This run uses the ASAP7 PDK with modified .lib files. The gates' delay, capacitance and power values were changed, so the results differ from those of the original ASAP7. The other PDK files (.lef, .gds, wire RC) are unchanged.

===== config.mk =====
export PLATFORM = asap7
export DESIGN_NAME = sopc_data_bus
export DESIGN_NICKNAME = d
export VERILOG_FILES = /design/src/rtl/sopc_data_bus.sv
export SDC_FILE = /design/constraint.sdc
export NUM_CORES = 1
export LEC_CHECK = 0
export BC_NLDM_LIB_FILES = /design/modified/asap7sc7p5t_AO_RVT_FF_nldm_211120.lib /design/modified/asap7sc7p5t_INVBUF_RVT_FF_nldm_220122.lib /design/modified/asap7sc7p5t_OA_RVT_FF_nldm_211120.lib /design/modified/asap7sc7p5t_SIMPLE_RVT_FF_nldm_211120.lib /design/modified/asap7sc7p5t_SEQ_RVT_FF_nldm_220123.lib
export BUFFER_PORTS_ARGS = -buffer_cell BUFx2_ASAP7_75t_R
export CELL_PAD_IN_SITES_DETAIL_PLACEMENT = 0
export CELL_PAD_IN_SITES_GLOBAL_PLACEMENT = 2
export CORE_MARGIN = 2.5
export CORE_UTILIZATION = 32
export CORNER = BC
export DETAILED_ROUTE_END_ITERATION = 10
export HOLD_SLACK_MARGIN = 6.0
export PLACE_DENSITY_LB_ADDON = 0.1
export SLEW_MARGIN = 20
export SYNTH_ARGS = -nofsm -noshare
export SYNTH_HDL_FRONTEND = slang
export SYNTH_SLANG_ARGS = --single-unit

===== constraint.sdc =====
# times in ps, capacitances in fF
create_clock -name clk -period 230 [get_ports clk]
set_input_delay 23 -clock clk [delete_from_list [all_inputs] [get_ports clk]]
set_output_delay 23 -clock clk [all_outputs]
set_load 2 [all_outputs]

===== src/rtl/sopc_data_bus.sv =====
// rtl/sopc_data_bus.sv - data-side bus controller: region decode, ack/wait-state handshake, decode-error and timeout reporting
module sopc_data_bus #(
    parameter int ADDR_W       = 32,
    parameter int DATA_W       = 32,
    parameter int N_SLV        = 4,
    parameter int REGION_SHIFT = 28,
    parameter int TIMEOUT      = 15
) (
    input  logic                      clk,
    input  logic                      rst_n,
    input  logic                      cpu_req,
    input  logic                      cpu_we,
    input  logic [DATA_W/8-1:0]       cpu_sel,
    input  logic [ADDR_W-1:0]         cpu_addr,
    input  logic [DATA_W-1:0]         cpu_wdata,
    output logic [DATA_W-1:0]         cpu_rdata,
    output logic                      cpu_stall,
    output logic                      cpu_err,
    output logic [N_SLV-1:0]          slv_req,
    output logic                      slv_we,
    output logic [DATA_W/8-1:0]       slv_sel,
    output logic [ADDR_W-1:0]         slv_addr,
    output logic [DATA_W-1:0]         slv_wdata,
    input  logic [N_SLV-1:0]          slv_ack,
    input  logic [N_SLV*DATA_W-1:0]   slv_rdata
);
    localparam int SEL_W = DATA_W / 8;
    localparam logic [7:0] TIMEOUT_CNT = 8'(TIMEOUT);

    typedef enum logic [1:0] {IDLE, BUSY, RESP} state_t;

    state_t              state_q, state_d;
    logic [N_SLV-1:0]    slv_req_q, slv_req_d;
    logic                slv_we_q, slv_we_d;
    logic [SEL_W-1:0]    slv_sel_q, slv_sel_d;
    logic [ADDR_W-1:0]   slv_addr_q, slv_addr_d;
    logic [DATA_W-1:0]   slv_wdata_q, slv_wdata_d;
    logic [DATA_W-1:0]   cpu_rdata_q, cpu_rdata_d;
    logic                cpu_err_q, cpu_err_d;
    logic [7:0]          cnt_q, cnt_d;

    logic [31:0]         rgn_idx;
    logic [N_SLV-1:0]    req_onehot;
    logic [DATA_W-1:0]   ack_rdata;
    logic                ack_hit;

    // Full index field is kept so out-of-range upper bits decode as errors.
    assign rgn_idx = 32'(cpu_addr[ADDR_W-1:REGION_SHIFT]);
    assign ack_hit = |(slv_ack & slv_req_q);

    always_comb begin
        req_onehot = '0;
        ack_rdata  = '0;
        for (int i = 0; i < N_SLV; i++) begin
            req_onehot[i] = (rgn_idx == unsigned'(i));
            if (slv_req_q[i]) begin
                ack_rdata = ack_rdata | slv_rdata[i*DATA_W +: DATA_W];
            end
        end
    end

    always_comb begin
        state_d     = state_q;
        slv_req_d   = slv_req_q;
        slv_we_d    = slv_we_q;
        slv_sel_d   = slv_sel_q;
        slv_addr_d  = slv_addr_q;
        slv_wdata_d = slv_wdata_q;
        cpu_rdata_d = cpu_rdata_q;
        cpu_err_d   = 1'b0;
        cnt_d       = cnt_q;
        case (state_q)
            IDLE: begin
                if (cpu_req) begin
                    slv_we_d    = cpu_we;
                    slv_sel_d   = cpu_sel;
                    slv_addr_d  = cpu_addr;
                    slv_wdata_d = cpu_wdata;
                    cnt_d       = '0;
                    if (rgn_idx < unsigned'(N_SLV)) begin
                        slv_req_d = req_onehot;
                        state_d   = BUSY;
                    end else begin
                        cpu_err_d   = 1'b1;
                        cpu_rdata_d = '0;
                        state_d     = RESP;
                    end
                end
            end
            BUSY: begin
                cnt_d = cnt_q + 8'd1;
                // Ack takes priority over a timeout expiring in the same cycle.
                if (ack_hit) begin
                    cpu_rdata_d = slv_we_q ? '0 : ack_rdata;
                    slv_req_d   = '0;
                    state_d     = RESP;
                end else if (cnt_q + 8'd1 == TIMEOUT_CNT) begin
                    cpu_err_d   = 1'b1;
                    cpu_rdata_d = '0;
                    slv_req_d   = '0;
                    state_d     = RESP;
                end
            end
            RESP: begin
                state_d = IDLE;
            end
            default: begin
                slv_req_d = '0;
                state_d   = IDLE;
            end
        endcase
    end

    always_ff @(posedge clk or negedge rst_n) begin
        if (!rst_n) begin
            state_q     <= IDLE;
            slv_req_q   <= '0;
            slv_we_q    <= 1'b0;
            slv_sel_q   <= '0;
            slv_addr_q  <= '0;
            slv_wdata_q <= '0;
            cpu_rdata_q <= '0;
            cpu_err_q   <= 1'b0;
            cnt_q       <= '0;
        end else begin
            state_q     <= state_d;
            slv_req_q   <= slv_req_d;
            slv_we_q    <= slv_we_d;
            slv_sel_q   <= slv_sel_d;
            slv_addr_q  <= slv_addr_d;
            slv_wdata_q <= slv_wdata_d;
            cpu_rdata_q <= cpu_rdata_d;
            cpu_err_q   <= cpu_err_d;
            cnt_q       <= cnt_d;
        end
    end

    assign cpu_stall = cpu_req & rst_n & (state_q != RESP);
    assign cpu_rdata = cpu_rdata_q;
    assign cpu_err   = cpu_err_q;
    assign slv_req   = slv_req_q;
    assign slv_we    = slv_we_q;
    assign slv_sel   = slv_sel_q;
    assign slv_addr  = slv_addr_q;
    assign slv_wdata = slv_wdata_q;

endmodule


===== asap7_excerpts/config.mk =====
# Some lines of asap7/config.mk
# A value set with ?= is a default, which the design's own settings replace.
export DONT_USE_CELLS          = *x1p*_ASAP7* *xp*_ASAP7*
export DONT_USE_CELLS          += SDF* ICG*
export MIN_ROUTING_LAYER       ?= M2
export MIN_CLK_ROUTING_LAYER   ?= M4
export MAX_ROUTING_LAYER       ?= M7

===== asap7_excerpts/tech.lef =====
# Some lines of asap7/lef/asap7_tech_1x_201209.lef
LAYER M1
  TYPE ROUTING ;
  DIRECTION VERTICAL ;
  PITCH 0.036 ;
  WIDTH 0.018 ;
END M1
LAYER M2
  TYPE ROUTING ;
  DIRECTION HORIZONTAL ;
  WIDTH 0.018 ;
  PITCH 0.045 0.036 ;
END M2
LAYER M3
  TYPE ROUTING ;
  DIRECTION VERTICAL ;
  PITCH 0.036 ;
  WIDTH 0.018 ;
END M3
LAYER M4
  TYPE ROUTING ;
  DIRECTION HORIZONTAL ;
  PITCH 0.048 ;
  WIDTH 0.024 ;
END M4
LAYER M5
  TYPE ROUTING ;
  DIRECTION VERTICAL ;
  PITCH 0.048 ;
  WIDTH 0.024 ;
END M5
LAYER M6
  TYPE ROUTING ;
  DIRECTION HORIZONTAL ;
  PITCH 0.064 ;
  WIDTH 0.032 ;
END M6
LAYER M7
  TYPE ROUTING ;
  DIRECTION VERTICAL ;
  PITCH 0.064 ;
  WIDTH 0.032 ;
  TYPE ROUTING ;
  DIRECTION VERTICAL ;
END M7
# Some lines of asap7/lef/asap7sc7p5t_28_R_1x_220121a.lef
SITE asap7sc7p5t
  CLASS CORE ;
  SIZE 0.054 BY 0.270 ;
END asap7sc7p5t

===== asap7_excerpts/setRC.tcl =====
# Some lines of asap7/setRC.tcl
# Resistance in kohm and capacitance in fF, per um of wire. Final timing uses extracted values instead.
set_layer_rc -layer M2 -resistance 4.62311E-02 -capacitance 1.84542E-01
set_layer_rc -layer M3 -resistance 3.63251E-02 -capacitance 1.53955E-01
set_layer_rc -layer M4 -resistance 2.03083E-02 -capacitance 1.89434E-01
set_layer_rc -layer M5 -resistance 1.93005E-02 -capacitance 1.71593E-01
set_layer_rc -layer M6 -resistance 1.18619E-02 -capacitance 1.76146E-01
set_layer_rc -layer M7 -resistance 1.25311E-02 -capacitance 1.47030E-01
set_wire_rc -signal -resistance 3.23151E-02 -capacitance 1.73323E-01
set_wire_rc -clock -resistance 5.13971E-02 -capacitance 1.44549E-01

===== asap7_excerpts/modified/cells.lib =====
/* Modified .lib (not the original ASAP7 values) */
/* Excerpt of the modified library that the flow read. Cells: for some kinds of gate, the type with
   the most total area after synthesis of run 1. It also covers part of the worst setup path after
   layout of run 1. Some of that path's arcs have their delay table, with only the index points near
   the path's slews and loads. Of an arc's conditions, only those that set its delay on the path are
   kept. The other tables are samples, cut to their first index points. All files have the units and
   conditions of the first. Other cells, attributes and tables are omitted. */
/* /design/modified/asap7sc7p5t_AO_RVT_FF_nldm_211120.lib (modified) */
library (asap7sc7p5t_AO_RVT_FF_nldm_211120) {
  delay_model : table_lookup;
  capacitive_load_unit (1,ff);
  leakage_power_unit : "1pW";
  time_unit : "1ps";
  voltage_unit : "1V";
  nom_voltage : 0.77;
  lu_table_template (delay_template_7x7_x1) {
    variable_1 : input_net_transition;
    variable_2 : total_output_net_capacitance;
  }
  power_lut_template (power_template_7x7_x1) {
    variable_1 : input_transition_time;
    variable_2 : total_output_net_capacitance;
  }
  cell (AOI22x1_ASAP7_75t_R) {
    area : 0.1458;
    leakage_power () {
      value : 122.703;
    }
    pin (Y) {
      direction : output;
      function : "(!A1 * !B1) + (!A1 * !B2) + (!A2 * !B1) + (!A2 * !B2)";
      timing () {
        related_pin : "B2";
        timing_sense : negative_unate;
        timing_type : combinational;
        when : "(!A1 * !A2 * B1)";
        cell_fall (delay_template_7x7_x1) {
          index_1 ("10, 20");
          index_2 ("0.72, 1.44, 2.88");
          values ( \
            "9.18522, 10.7285, 13.765", \
            "11.552, 13.4473, 16.8881" \
          );
        }
      }
      internal_power () {
        related_pin : "B2";
        when : "(!A1 * !A2 * B1)";
        rise_power (power_template_7x7_x1) {
          index_1 ("5, 10");
          index_2 ("0.72, 1.44");
          values ( \
            "0.885754, 0.897007", \
            "0.867984, 0.879557" \
          );
        }
      }
    }
    pin (A1) {
      direction : input;
      capacitance : 1.01907;
    }
    pin (A2) {
      direction : input;
      capacitance : 1.13472;
    }
    pin (B1) {
      direction : input;
      capacitance : 0.937711;
    }
    pin (B2) {
      direction : input;
      capacitance : 1.06128;
    }
  }
}
/* /design/modified/asap7sc7p5t_INVBUF_RVT_FF_nldm_220122.lib (modified) */
library (asap7sc7p5t_INVBUF_RVT_FF_nldm_211120) {
  lu_table_template (delay_template_7x7_x1) {
    variable_1 : input_net_transition;
    variable_2 : total_output_net_capacitance;
  }
  cell (BUFx2_ASAP7_75t_R) {
    area : 0.0729;
    leakage_power () {
      value : 84.3692;
    }
    pin (Y) {
      direction : output;
      function : "A";
    }
    pin (A) {
      direction : input;
      capacitance : 0.455863;
    }
  }
  cell (BUFx4f_ASAP7_75t_R) {
    area : 0.11664;
    pin (Y) {
      direction : output;
      function : "A";
      timing () {
        related_pin : "A";
        timing_sense : positive_unate;
        timing_type : combinational;
        cell_rise (delay_template_7x7_x1) {
          index_1 ("40, 80");
          index_2 ("5.76, 11.52, 23.04");
          values ( \
            "23.7598, 28.1983, 36.4834", \
            "28.732, 33.1926, 41.5134" \
          );
        }
      }
    }
    pin (A) {
      direction : input;
      capacitance : 0.861061;
    }
  }
  cell (INVx1_ASAP7_75t_R) {
    area : 0.04374;
    leakage_power () {
      value : 21.5267;
    }
    pin (Y) {
      direction : output;
      function : "!A";
    }
    pin (A) {
      direction : input;
      capacitance : 0.485438;
    }
  }
  cell (INVx3_ASAP7_75t_R) {
    area : 0.0729;
    pin (Y) {
      direction : output;
      function : "!A";
      timing () {
        related_pin : "A";
        timing_sense : negative_unate;
        timing_type : combinational;
        cell_rise (delay_template_7x7_x1) {
          index_1 ("20, 40, 80");
          index_2 ("1.44, 2.88, 5.76");
          values ( \
            "7.65613, 10.039, 13.8064", \
            "10.1465, 13.4207, 18.4903", \
            "13.702, 18.0205, 24.8719" \
          );
        }
      }
    }
    pin (A) {
      direction : input;
      capacitance : 1.39121;
    }
  }
}
/* /design/modified/asap7sc7p5t_OA_RVT_FF_nldm_211120.lib (modified) */
library (asap7sc7p5t_OA_RVT_FF_nldm_211120) {
  lu_table_template (delay_template_7x7_x1) {
    variable_1 : input_net_transition;
    variable_2 : total_output_net_capacitance;
  }
  cell (OAI21x1_ASAP7_75t_R) {
    area : 0.11664;
    leakage_power () {
      value : 79.6699;
    }
    pin (Y) {
      direction : output;
      function : "(!A1 * !A2) + (!B)";
      timing () {
        related_pin : "A1";
        timing_sense : negative_unate;
        timing_type : combinational;
        cell_rise (delay_template_7x7_x1) {
          index_1 ("5, 10, 20");
          index_2 ("0.72, 1.44");
          values ( \
            "6.09928, 7.63203", \
            "7.30362, 8.81232", \
            "9.31352, 11.1796" \
          );
        }
      }
    }
    pin (A1) {
      direction : input;
      capacitance : 0.904623;
    }
    pin (A2) {
      direction : input;
      capacitance : 0.787612;
    }
    pin (B) {
      direction : input;
      capacitance : 1.00659;
    }
  }
}
/* /design/modified/asap7sc7p5t_SIMPLE_RVT_FF_nldm_211120.lib (modified) */
library (asap7sc7p5t_SIMPLE_RVT_FF_nldm_250407) {
  lu_table_template (delay_template_7x7) {
    variable_1 : input_net_transition;
    variable_2 : total_output_net_capacitance;
  }
  power_lut_template (power_template_7x7) {
    variable_1 : input_transition_time;
    variable_2 : total_output_net_capacitance;
  }
  cell (AND2x2_ASAP7_75t_R) {
    area : 0.08748;
    cell_leakage_power : 101.442;
    leakage_power () {
      value : 101.442;
    }
    pin (Y) {
      direction : output;
      function : "(A * B)";
      timing () {
        related_pin : "A";
        timing_sense : positive_unate;
        timing_type : combinational;
        cell_rise (delay_template_7x7) {
          index_1 ("5, 10, 20");
          index_2 ("1.44, 2.88");
          values ( \
            "11.4346, 13.3926", \
            "12.1979, 14.154", \
            "13.56, 15.5264" \
          );
        }
      }
      internal_power () {
        related_pin : "B";
        rise_power (power_template_7x7) {
          index_1 ("5, 10, 20");
          index_2 ("1.44, 2.88");
          values ( \
            "0.594798, 0.614661", \
            "0.585804, 0.603166", \
            "0.574486, 0.585224" \
          );
        }
      }
    }
    pin (A) {
      direction : input;
      capacitance : 0.458077;
    }
    pin (B) {
      direction : input;
      capacitance : 0.467379;
    }
  }
  cell (NAND3x1_ASAP7_75t_R) {
    area : 0.16038;
    cell_leakage_power : 96.0634;
    leakage_power () {
      value : 96.0634;
    }
    pin (Y) {
      direction : output;
      function : "(!A) + (!B) + (!C)";
      timing () {
        related_pin : "A";
        timing_sense : negative_unate;
        timing_type : combinational;
        cell_rise (delay_template_7x7) {
          index_1 ("5, 10");
          index_2 ("0.72, 1.44");
          values ( \
            "9.98145, 13.0014", \
            "12.2206, 15.168" \
          );
        }
      }
    }
    pin (A) {
      direction : input;
      capacitance : 1.09392;
    }
    pin (B) {
      direction : input;
      capacitance : 1.06411;
    }
    pin (C) {
      direction : input;
      capacitance : 1.02673;
    }
  }
  cell (NOR2x1_ASAP7_75t_R) {
    area : 0.08748;
    cell_leakage_power : 63.7633;
    leakage_power () {
      value : 63.7633;
    }
    pin (Y) {
      direction : output;
      function : "(!A * !B)";
      timing () {
        related_pin : "A";
        timing_sense : negative_unate;
        timing_type : combinational;
        cell_rise (delay_template_7x7) {
          index_1 ("5, 10");
          index_2 ("0.72, 1.44, 2.88");
          values ( \
            "6.52121, 8.33682, 11.8879", \
            "7.69256, 9.56612, 13.135" \
          );
        }
      }
    }
    pin (A) {
      direction : input;
      capacitance : 0.751714;
    }
    pin (B) {
      direction : input;
      capacitance : 0.761891;
    }
  }
  cell (OR5x1_ASAP7_75t_R) {
    area : 0.11664;
    cell_leakage_power : 56.2667;
    leakage_power () {
      value : 56.2667;
    }
    pin (Y) {
      direction : output;
      function : "(A) + (B) + (C) + (D) + (E)";
      timing () {
        related_pin : "A";
        timing_sense : positive_unate;
        timing_type : combinational;
        cell_rise (delay_template_7x7) {
          index_1 ("5, 10");
          index_2 ("0.72, 1.44, 2.88");
          values ( \
            "11.0806, 13.0603, 16.653", \
            "12.4847, 14.4642, 18.0654" \
          );
        }
      }
    }
    pin (A) {
      direction : input;
      capacitance : 0.499259;
    }
    pin (B) {
      direction : input;
      capacitance : 0.459781;
    }
    pin (C) {
      direction : input;
      capacitance : 0.458017;
    }
    pin (D) {
      direction : input;
      capacitance : 0.458374;
    }
    pin (E) {
      direction : input;
      capacitance : 0.494251;
    }
  }
  cell (TIEHIx1_ASAP7_75t_R) {
    area : 0.04374;
    cell_leakage_power : 0.639986;
    leakage_power () {
      value : 0.639986;
    }
    pin (H) {
      direction : output;
      function : "1";
    }
  }
  cell (XOR2x2_ASAP7_75t_R) {
    area : 0.16038;
    cell_leakage_power : 157.72;
    leakage_power () {
      value : 157.72;
    }
    pin (Y) {
      direction : output;
      function : "(A * !B) + (!A * B)";
      timing () {
        related_pin : "A";
        timing_sense : non_unate;
        timing_type : combinational;
        cell_rise (delay_template_7x7) {
          index_1 ("5, 10, 20");
          index_2 ("1.44, 2.88, 5.76");
          values ( \
            "17.1338, 19.0513, 22.3156", \
            "18.2221, 20.1427, 23.4064", \
            "20.1149, 22.0372, 25.3028" \
          );
        }
      }
    }
    pin (A) {
      direction : input;
      capacitance : 0.697078;
    }
    pin (B) {
      direction : input;
      capacitance : 0.757218;
    }
  }
}
/* /design/modified/asap7sc7p5t_SEQ_RVT_FF_nldm_220123.lib (modified) */
library (asap7sc7p5t_SEQ_RVT_FF_nldm_220123) {
  lu_table_template (delay_template_7x7) {
    variable_1 : input_net_transition;
    variable_2 : total_output_net_capacitance;
  }
  power_lut_template (passive_power_template_7x1) {
    variable_1 : input_transition_time;
  }
  cell (DFFASRHQNx1_ASAP7_75t_R) {
    area : 0.37908;
    leakage_power () {
      value : 175.417;
    }
    pin (QN) {
      direction : output;
      function : "IQN";
      timing () {
        related_pin : "CLK";
        timing_sense : non_unate;
        timing_type : rising_edge;
        cell_fall (delay_template_7x7) {
          index_1 ("10, 20");
          index_2 ("1.44, 2.88");
          values ( \
            "46.1757, 53.124", \
            "49.2513, 56.209" \
          );
        }
      }
    }
    pin (CLK) {
      direction : input;
      capacitance : 0.477994;
      internal_power () {
        when : "(!D * !RESETN * !SETN * !QN)";
        rise_power (passive_power_template_7x1) {
          index_1 ("5, 10");
          values ( \
            "0.424815, 0.418668" \
          );
        }
      }
    }
    pin (D) {
      direction : input;
      capacitance : 0.592258;
    }
    pin (RESETN) {
      direction : input;
      capacitance : 0.762764;
    }
    pin (SETN) {
      direction : input;
      capacitance : 1.10624;
    }
    ff (IQN,IQNN) {
      clear : "!SETN";
      clocked_on : "CLK";
      next_state : "!D";
      preset : "!RESETN";
    }
  }
}

The following results are with the modified .lib, not the original.
# Use of the excerpt's cells after synthesis of run 1
[synth_cells_by_type]
columns = ["cell_type", "count", "total_area_um2"]
rows = [
  ["DFFASRHQNx1", 116, 43.973],
  ["AOI22x1", 66, 9.623],
  ["AND2x2", 72, 6.299],
  ["INVx1", 110, 4.811],
  ["OR5x1", 37, 4.316],
  ["NAND3x1", 26, 4.170],
  ["BUFx2", 45, 3.280],
  ["BUFx4f", 4, 0.467],
  ["OAI21x1", 4, 0.467],
  ["NOR2x1", 5, 0.437],
  ["INVx3", 5, 0.364],
  ["XOR2x2", 1, 0.160],
  ["TIEHIx1", 1, 0.044],
  ["other types (18)", 195, 21.680],
  ["total", 687, 100.092],
]

# Cell delays on the worst setup path of the routed design of run 1
# Extracted parasitics: loads include the wires, and delays are computed at the effective capacitance, not at the whole load.
[layout_launch]
path_kind = "flip-flop to flip-flop"
launch_clk_at_ps = 60.7
[layout_path_arcs]
columns = ["cell_type", "arc", "edge_in_out", "wire_delay_in_ps", "in_slew_ps", "load_cap_fF", "arc_delay_ps"]
rows = [
  ["DFFASRHQNx1", "CLK to QN", "rise to fall", 0.0, 10.8, 2.85, 53.0],
  ["INVx3", "A to Y", "fall to rise", 0.4, 29.8, 1.78, 9.5],
  ["BUFx6f", "A to Y", "rise to rise", 0.1, 11.2, 37.37, 20.4],
  ["BUFx4f", "A to Y", "rise to rise", 20.2, 76.3, 5.99, 28.3],
  ["AOI22x1", "B2 to Y", "rise to fall", 0.5, 14.8, 0.56, 9.9],
  ["AO221x1", "B2 to Y", "fall to fall", 0.0, 17.3, 0.55, 23.0],
  ["BUFx2", "A to Y", "fall to fall", 0.0, 8.6, 1.19, 15.0],
  ["NAND3x1", "A to Y", "fall to rise", 0.1, 6.7, 0.49, 9.8],
  ["BUFx2", "A to Y", "rise to rise", 0.0, 18.3, 0.80, 16.6],
]
[layout_capture]
arrival_time_ps = 267.8
t_required_ps = 275.5
path_slack_ps = 7.8

The following results are with the modified .lib, not the original.
==> results of run 1 <==
layer usage:
| layer | up-vias | GRT usage | wire length (um) |
|---|---|---|---|
| M7 | - | 0 | 0 |
| M6 | 0 | 0 | 0 |
| M5 | 0 | 0.0428 | 297 |
| M4 | 180 | 0.0574 | 528 |
| M3 | 619 | 0.150 | 1580 |
| M2 | 5319 | 0.170 | 1320 |
| M1 | 3797 | - | - |
flip-flops by register name (all words and copies together), names as in the netlist:
register,count
cnt_q,8
slv_sel,4
cpu_rdata,32
state_q,2
cpu_err,1
slv_req,4
slv_we,1
slv_addr,32
slv_wdata,32
power by group through the flow:
| stage | registers, uW | clock network (uW) | logic, uW |
|---|---|---|---|
| floorplan | 1440 | 0 | 1330 |
| global placement | 1450 | 0 | 1860 |
| detailed placement | 1450 | 0 | 1860 |
| CTS | 1440 | 724 | 2010 |
| global route | 1450 | 748 | 2170 |
| finish | 1430 | 711 | 2050 |
cells by family (layout without fill, tap and decap cells):
group,count (synthesis),in the layout,synth area share
buffers and inverters,174,833,0.0999
AOI/OAI and AO/OA,187,187,0.225
and+or+nand+nor,208,208,0.234
DFF,116,116,0.439
other,1,116,0.000437
xor gates and xnor gates,1,1,0.00160
worst max-delay path: cells and delay by family, from the launching register on:
kind / cells / cell delay (ps)
compound gates: 2 / 33
buf+inv: 5 / 90
flops: 1 / 53
simple gates: 1 / 10
final cells by class:
type / instances / area [um^2]
flip-flops and latches: 116 / 44.0
clock inverters: 14 / 1.25
well taps: 128 / 3.73
inverters: 116 / 5.23
clock buffers: 17 / 3.37
tie cells: 116 / 5.07
repair buffers: 686 / 50.8
multi-input cells: 396 / 46.1
fillers: 1762 / 145
cells in the final DEF (no fill, tap or decap), types with 2 or more instances in the layout:
cell / count
AND2x2: 72
AND3x1: 3
AND4x1: 3
AO21x1: 75
AO221x1: 32
AO22x2: 2
AO32x1: 2
AOI22x1: 66
BUFx10: 16
BUFx2: 659
BUFx3: 19
BUFx6f: 7
DFFASRHQNx1: 116
INVx1: 112
INVx2: 4
INVx3: 8
INVx4: 4
NAND2x1: 2
NAND3x1: 26
NAND3x2: 10
NOR2x1: 5
OA211x2: 2
OA21x2: 3
OAI21x1: 4
OR2x2: 39
OR3x1: 2
OR4x1: 8
OR5x1: 37
TIEHIx1: 116
per-stage QoR:
stage                     hold slack (ps)  cells  instance area [um^2]  total power [uW]
after floorplan                      4.41    802                   105              2770
after global placement               23.9   1208                   129              3320
after detailed placement             24.1   1208                   129              3320
after CTS                           -9.00   1489                   152              4170
after global routing                 6.08   1589                   160              4360
final                                6.80   1589                   160              4190
worst max path at each step:
stage / slack (ps) / from / depth (start not counted) / to
floorplan: 42 / state_q[0]$_DFFE_PN0P_ / 5 / cpu_rdata[12]$_DFFE_PN0P_
global placement: 37 / slv_req[3]$_DFFE_PN0P_ / 6 / cpu_rdata[11]$_DFFE_PN0P_
detailed placement: 37 / slv_req[3]$_DFFE_PN0P_ / 6 / cpu_rdata[19]$_DFFE_PN0P_
CTS: 9 / slv_req[3]$_DFFE_PN0P_ / 8 / cpu_rdata[2]$_DFFE_PN0P_
global route: 2 / slv_req[0]$_DFFE_PN0P_ / 3 / slv_req[0]
finish: 8 / slv_req[3]$_DFFE_PN0P_ / 8 / cpu_rdata[2]$_DFFE_PN0P_
repair_timing:
item                       CTS  global route
setup endpoints to repair    0             2
hold buffers               250           100
hold endpoints to repair   179            28
gates resized for setup      0             1
==> metrics.md, run 1 <==
| Metric | Value |
|---|---|
| Num ports | `311` |
| RSZ-0062 raised after global routing | `false` |
| Crit Path Class | `reg -> reg` |
| ANT cells | `0` |
| Vias per cell | `6.24` |
| CP Data Arrival Time | `268 ps` |
| Vias in the first global route | `9052` |
| Min Clock Period, post-route | `222 ps` |
| Most used cell, CP | `BUFx2` |
| Worst Path Required | `276 ps` |
| Flops & latches, synth | `116` |
| Drt total wl | `3720 um` |
| Core Rows | `64` |
| Hold Violations, Final | `0` |
| CTS Buf Count | `17` |
| Share of the synthesized area in the top cell type | `0.439` |
| Slew Limit Fails | `0` |
| Routed WL per cell | `2.34 um` |
| Clock-pin slew on the worst setup and hold paths | `11 ps` |
| Final WS setup | `7.76 ps` |
| Sw Ratio | `0.331` |
| Count leader, synth | `DFFASRHQNx1` |
| Worst relative slew slack | `0.585` |
| Antenna Nets Post-Route | `0` |
| Postcts setup bufs | `0` |
| Clock skew | `4.43 ps` |
| Slowest cell on crit path | `DFFASRHQNx1` |
| Die span in y | `22.7 um` |
| # clock sinks | `116` |
| Clock insertion delay at the later pin of the skew report | `61 ps` |
| Psw | `1390 uW` |
| Gr usage total | `0.0848` |
| DR iter-0 viols | `279` |
| Setup TNS | `0 ps` |
| GP Congestion | `0.545` |
| Final Cycle Share | `0.966` |
| # Max-Cap Violations | `0` |
| Pleak | `0.0850 uW` |
| Die ar. | `515 um^2` |
| Max rail drop VDD | `6.80 mV` |
| Avg Synthesized Cell Area | `0.146 um^2` |
| Top FF cell, synth | `DFFASRHQNx1` |
| CP max stage delay | `53 ps` |
| Flop pwr share | `0.342` |
| Top cells by area, synth | `DFFASRHQNx1 (44%), AOI22x1 (9.6%), AO21x1 (6.6%)` |
| Ys async rst share | `1.00` |
| Clock share of power | `0.170` |
| Starting Density | `0.329` |
| Area grow syn2layout | `59.4%` |
| TritonRoute pass-1 iters | `4` |
| Via count | `9915` |
| CP Capture Type | `flip-flop` |
| Largest net degree at the start of global routing | `50` |
| TritonCTS clock tree | `done` |
| PwrDens | `26300 nW/um^2` |
| Worst Hold Depth | `5` |
| HP Class | `in -> reg` |
| Distinct cell type count after synthesis | `31` |
| Outcome | `finished, final reports clean` |
| Seq/Total Area, Yosys | `0.439` |
| RR Startpoint | `slv_req[3]$_DFFE_PN0P_` |
| R2R depth | `8` |
| # nets final | `1653` |
| Final setup fails | `0` |
| First-pass GRT wire length | `5390 um` |
| Detail Placement HPWL | `2730 um` |
| Pre-CTS setup slack | `37.2 ps` |
| H-Tree Depth | `4` |
| Share of cells above drive strength 1 | `0.582` |
| Post-synth top cells | `DFFASRHQNx1 (116), INVx1 (110), AO21x1 (75)` |
| Fmax | `4.50 GHz` |
| Setup crit start kind | `flip-flop` |
| Clock tree buffer depth | `2` |
| Post-Synthesis Cells | `687` |
| Core Util, Final | `0.524` |
| Reg2reg setup slack | `8 ps` |
| Grt ovf | `0` |
| Worst Tran Pin Value | `133 ps` |
| Largest area contributor in the synthesized netlist | `DFFASRHQNx1` |
| Syn. warnings | `1` |
| Hold Path Sink | `cpu_rdata[24]$_DFFE_PN0P_` |
| Root Driver | `BUFx4` |
| Critical path peak fanout | `30` |
| Post-synthesis cell area | `100 um^2` |
| Die Span X | `22.7 um` |
| Internal | `2800 uW` |
| IO buf count | `310` |
| Logic gate share of total power | `0.488` |
| Hold Path Origin | `slv_rdata[88]` |
| Core area | `304 um^2` |
| FF-to-FF End | `cpu_rdata[2]$_DFFE_PN0P_` |
| DRC | `0` |
| CP cell instances | `INVx3 -> BUFx6f -> BUFx4f -> AOI22x1 -> AO221x1 -> BUFx2 -> NAND3x1 -> BUFx2` |
Note: power is estimated with default switching activity, not from simulation.
==> run 2, diff against run 1 <==
--- a/config.mk
+++ b/config.mk
@@ -14,6 +14,7 @@
 export CORNER = BC
 export DETAILED_ROUTE_END_ITERATION = 10
 export HOLD_SLACK_MARGIN = 6.0
+export MAX_ROUTING_LAYER = M5
 export PLACE_DENSITY_LB_ADDON = 0.1
 export SLEW_MARGIN = 20
 export SYNTH_ARGS = -nofsm -noshare
The following results are with the modified .lib, not the original.
==> run 2 against run 1 <==
Effect of this change: global-route usage is 2.4 points higher; first-iteration DRC count is 28% lower; clock-buffer cell count stayed put.
==> metrics.md, run 2 (same netlist as run 1, synthesis figures left out) <==
| Metric | Value |
|---|---|
| Worst Tran Pin Value | `112 ps (was 133 ps)` |
| Core Util, Final | `0.531 (was 0.524)` |
| Clock skew | `4.29 ps (was 4.43 ps)` |
| First-pass GRT wire length | `5310 um (was 5390 um)` |
| Share of cells above drive strength 1 | `0.583 (was 0.582)` |
| Detail Placement HPWL | `2730 um (about the same)` |
| Area grow syn2layout | `61.5% (was 59.4%)` |
| Post-Layout Cell Count | `1589 (unchanged)` |
| Antenna Nets Post-Route | `0 (unchanged)` |
| Core Rows | `64 (unchanged)` |
| Setup crit start kind | `flip-flop (unchanged)` |
| Crit path launch | `state_q[1]$_DFFE_PN0P_ (was slv_req[3]$_DFFE_PN0P_)` |
| Vias in the first global route | `8879 (was 9052)` |
| Vias per cell | `6.21 (was 6.24)` |
| Clock insertion delay at the later pin of the skew report | `61 ps (about the same)` |
| Fillers | `1757 (was 1762)` |
| Slowest cell on crit path | `DFFASRHQNx1 (unchanged)` |
| Final setup fails | `0 (unchanged)` |
| Num ports | `311 (unchanged)` |
| Top delay family on crit path | `flip-flops (was buffers and inverters)` |
| CP bufs+invs | `4 (was 5)` |
| Finished Cell Area | `162 um^2 (was 160 um^2)` |
| Hold Path Origin | `slv_rdata[24] (was slv_rdata[88])` |
| DP Area | `129 um^2 (about the same)` |
| Final hold slack | `6.59 ps (was 6.80 ps)` |
| Critical path peak fanout | `32 (was 30)` |
| PwrDens | `26300 nW/um^2 (about the same)` |
| Commonest non-fill, non-tap cell in the layout | `BUFx2 (unchanged)` |
| TritonRoute pass-1 iters | `4 (unchanged)` |
| Die span in y | `22.7 um (unchanged)` |
| Most frequent cells in the layout | `BUFx2 (660), DFFASRHQNx1 (116), TIEHIx1 (116), INVx1 (110), AO21x1 (75) (was BUFx2 (659), DFFASRHQNx1 (116), TIEHIx1 (116), INVx1 (112), AO21x1 (75))` |
| Fmax | `4.41 GHz (was 4.50 GHz)` |
| Min Clock Period, post-route | `227 ps (was 222 ps)` |
| Clock tree buffer depth | `2 (unchanged)` |
| CP Data Arrival Time | `273 ps (was 268 ps)` |
| Most used cell, CP | `BUFx2 (unchanged)` |
| Pleak | `0.0856 uW (was 0.0850 uW)` |
| IO buf count | `310 (unchanged)` |
| Worst relative slew slack | `0.650 (was 0.585)` |
| CP max stage delay | `67 ps (was 53 ps)` |
| RR Startpoint | `state_q[1]$_DFFE_PN0P_ (was slv_req[3]$_DFFE_PN0P_)` |
| Die ar. | `515 um^2 (unchanged)` |
| Final Cycle Share | `0.986 (was 0.966)` |
| Worst Path Required | `277 ps (was 276 ps)` |
| # clock sinks | `116 (unchanged)` |
| Die Span X | `22.7 um (unchanged)` |
| Gr usage total | `0.109 (was 0.0848)` |
| DRC | `0 (unchanged)` |
| # Max-Cap Violations | `0 (unchanged)` |
| Routed WL per cell | `2.35 um (was 2.34 um)` |
| Power Total | `4260 uW (was 4190 uW)` |
| Max rail drop VDD | `6.38 mV (was 6.80 mV)` |
| Clock-pin slew on the worst setup and hold paths | `12 ps (was 11 ps)` |
| Crit Path Class | `reg -> reg (unchanged)` |
| # nets final | `1653 (unchanged)` |
| Starting Density | `0.329 (unchanged)` |
| ANT cells | `0 (unchanged)` |
| TritonCTS clock tree | `done (unchanged)` |
| Largest net degree at the start of global routing | `53 (was 50)` |
| H-Tree Depth | `4 (unchanged)` |
| CTS Buf Count | `17 (unchanged)` |
| Via count | `9861 (was 9915)` |
| DR iter-0 viols | `200 (was 279)` |
| Drt total wl | `3730 um (was 3720 um)` |
| Inst Count DP | `1207 (was 1208)` |
| CP Capture Type | `flip-flop (unchanged)` |
| Root Driver | `BUFx4 (unchanged)` |
| CP cell instances | `INVx2 -> OR3x1 -> BUFx6f -> AO221x1 -> BUFx2 -> NAND3x2 -> BUFx2 (was INVx3 -> BUFx6f -> BUFx4f -> AOI22x1 -> AO221x1 -> BUFx2 -> NAND3x1 -> BUFx2)` |
| Grt ovf | `0 (unchanged)` |
| Core area | `304 um^2 (unchanged)` |
| Slew Limit Fails | `0 (unchanged)` |
| Outcome | `finished, final reports clean (unchanged)` |
| GP Congestion | `0.594 (was 0.545)` |
| Hold Violations, Final | `0 (unchanged)` |
| HP Class | `in -> reg (unchanged)` |
==> run 2: worst register-to-register path, stage delays in order (launching register included) <==
cell and delay (ps):
DFFASRHQNx1 67, INVx2 13, OR3x1 22, BUFx6f 17, AO221x1 50, BUFx2 17
NAND3x2 11, BUFx2 16
==> run 2: routing by layer <==
layer  routed length [um]  GRT usage  part of all wire  vias up
M7                      0          -                 0        -
M6                      0          -                 0        0
M5                    264     0.0402             0.071        0
M4                    549     0.0575              0.15      159
M3                   1590      0.146              0.43      617
M2                   1320      0.172              0.35     5287
M1                      -          -                 -     3798
==> run 2: layout make-up <==
type	instances	area, um^2	share of cell area
Timing Repair Buffer	686	51.0	0.316
Multi-Input combinational cell	396	46.1	0.285
Sequential cell	116	44.0	0.272
Inverter	116	5.23	0.0324
Tie cell	116	5.07	0.0314
Tap cell	128	3.73	0.0231
Clock buffer	17	3.37	0.0208
Clock inverter	14	3.18	0.0197
==> run 2: where the power goes <==
group	internal, uW	total (uW)	switching (uW)
logic	1060	2040	976
registers	1340	1440	99.6
clock network	424	782	357
total	2820	4260	1430
==> run 2: metrics by stage <==
step / setup slack, ps / setup TNS [ps]
3_3_place_gp: 29.8 / 0
3_5_place_dp: 28.9 / 0
2_1_floorplan: 42.0 / 0
4_1_cts: 7.54 / 0
5_1_grt: -2.19 / -2.19
6_report: 3.33 / 0
==> run 2: timing repair <==
item | in CTS | in global routing
setup buffers | 0 | 0
hold buffers | 248 | 103
endpoints found under the hold margin | 133 | 29
setup endpoints to repair | 0 | 4
gates resized for setup | 0 | 2
==> run 2: worst paths after layout <==
| path | to | slack, ps | cells past startpoint |
|---|---|---|---|
| max in group asynchronous | cpu_rdata[17]$_DFFE_PN0P_ | 177 | 5 |
| worst max register to register | cpu_rdata[14]$_DFFE_PN0P_ | 3 | 7 |
| worst max-delay path | cpu_rdata[14]$_DFFE_PN0P_ | 3 | 7 |
| worst min-delay path | cpu_rdata[24]$_DFFE_PN0P_ | 7 | 5 |
| min in group asynchronous | slv_addr[17]$_DFFE_PN0P_ | 14 | 5 |
| worst min register to register | slv_wdata[8]$_DFFE_PN0P_ | 48 | 2 |
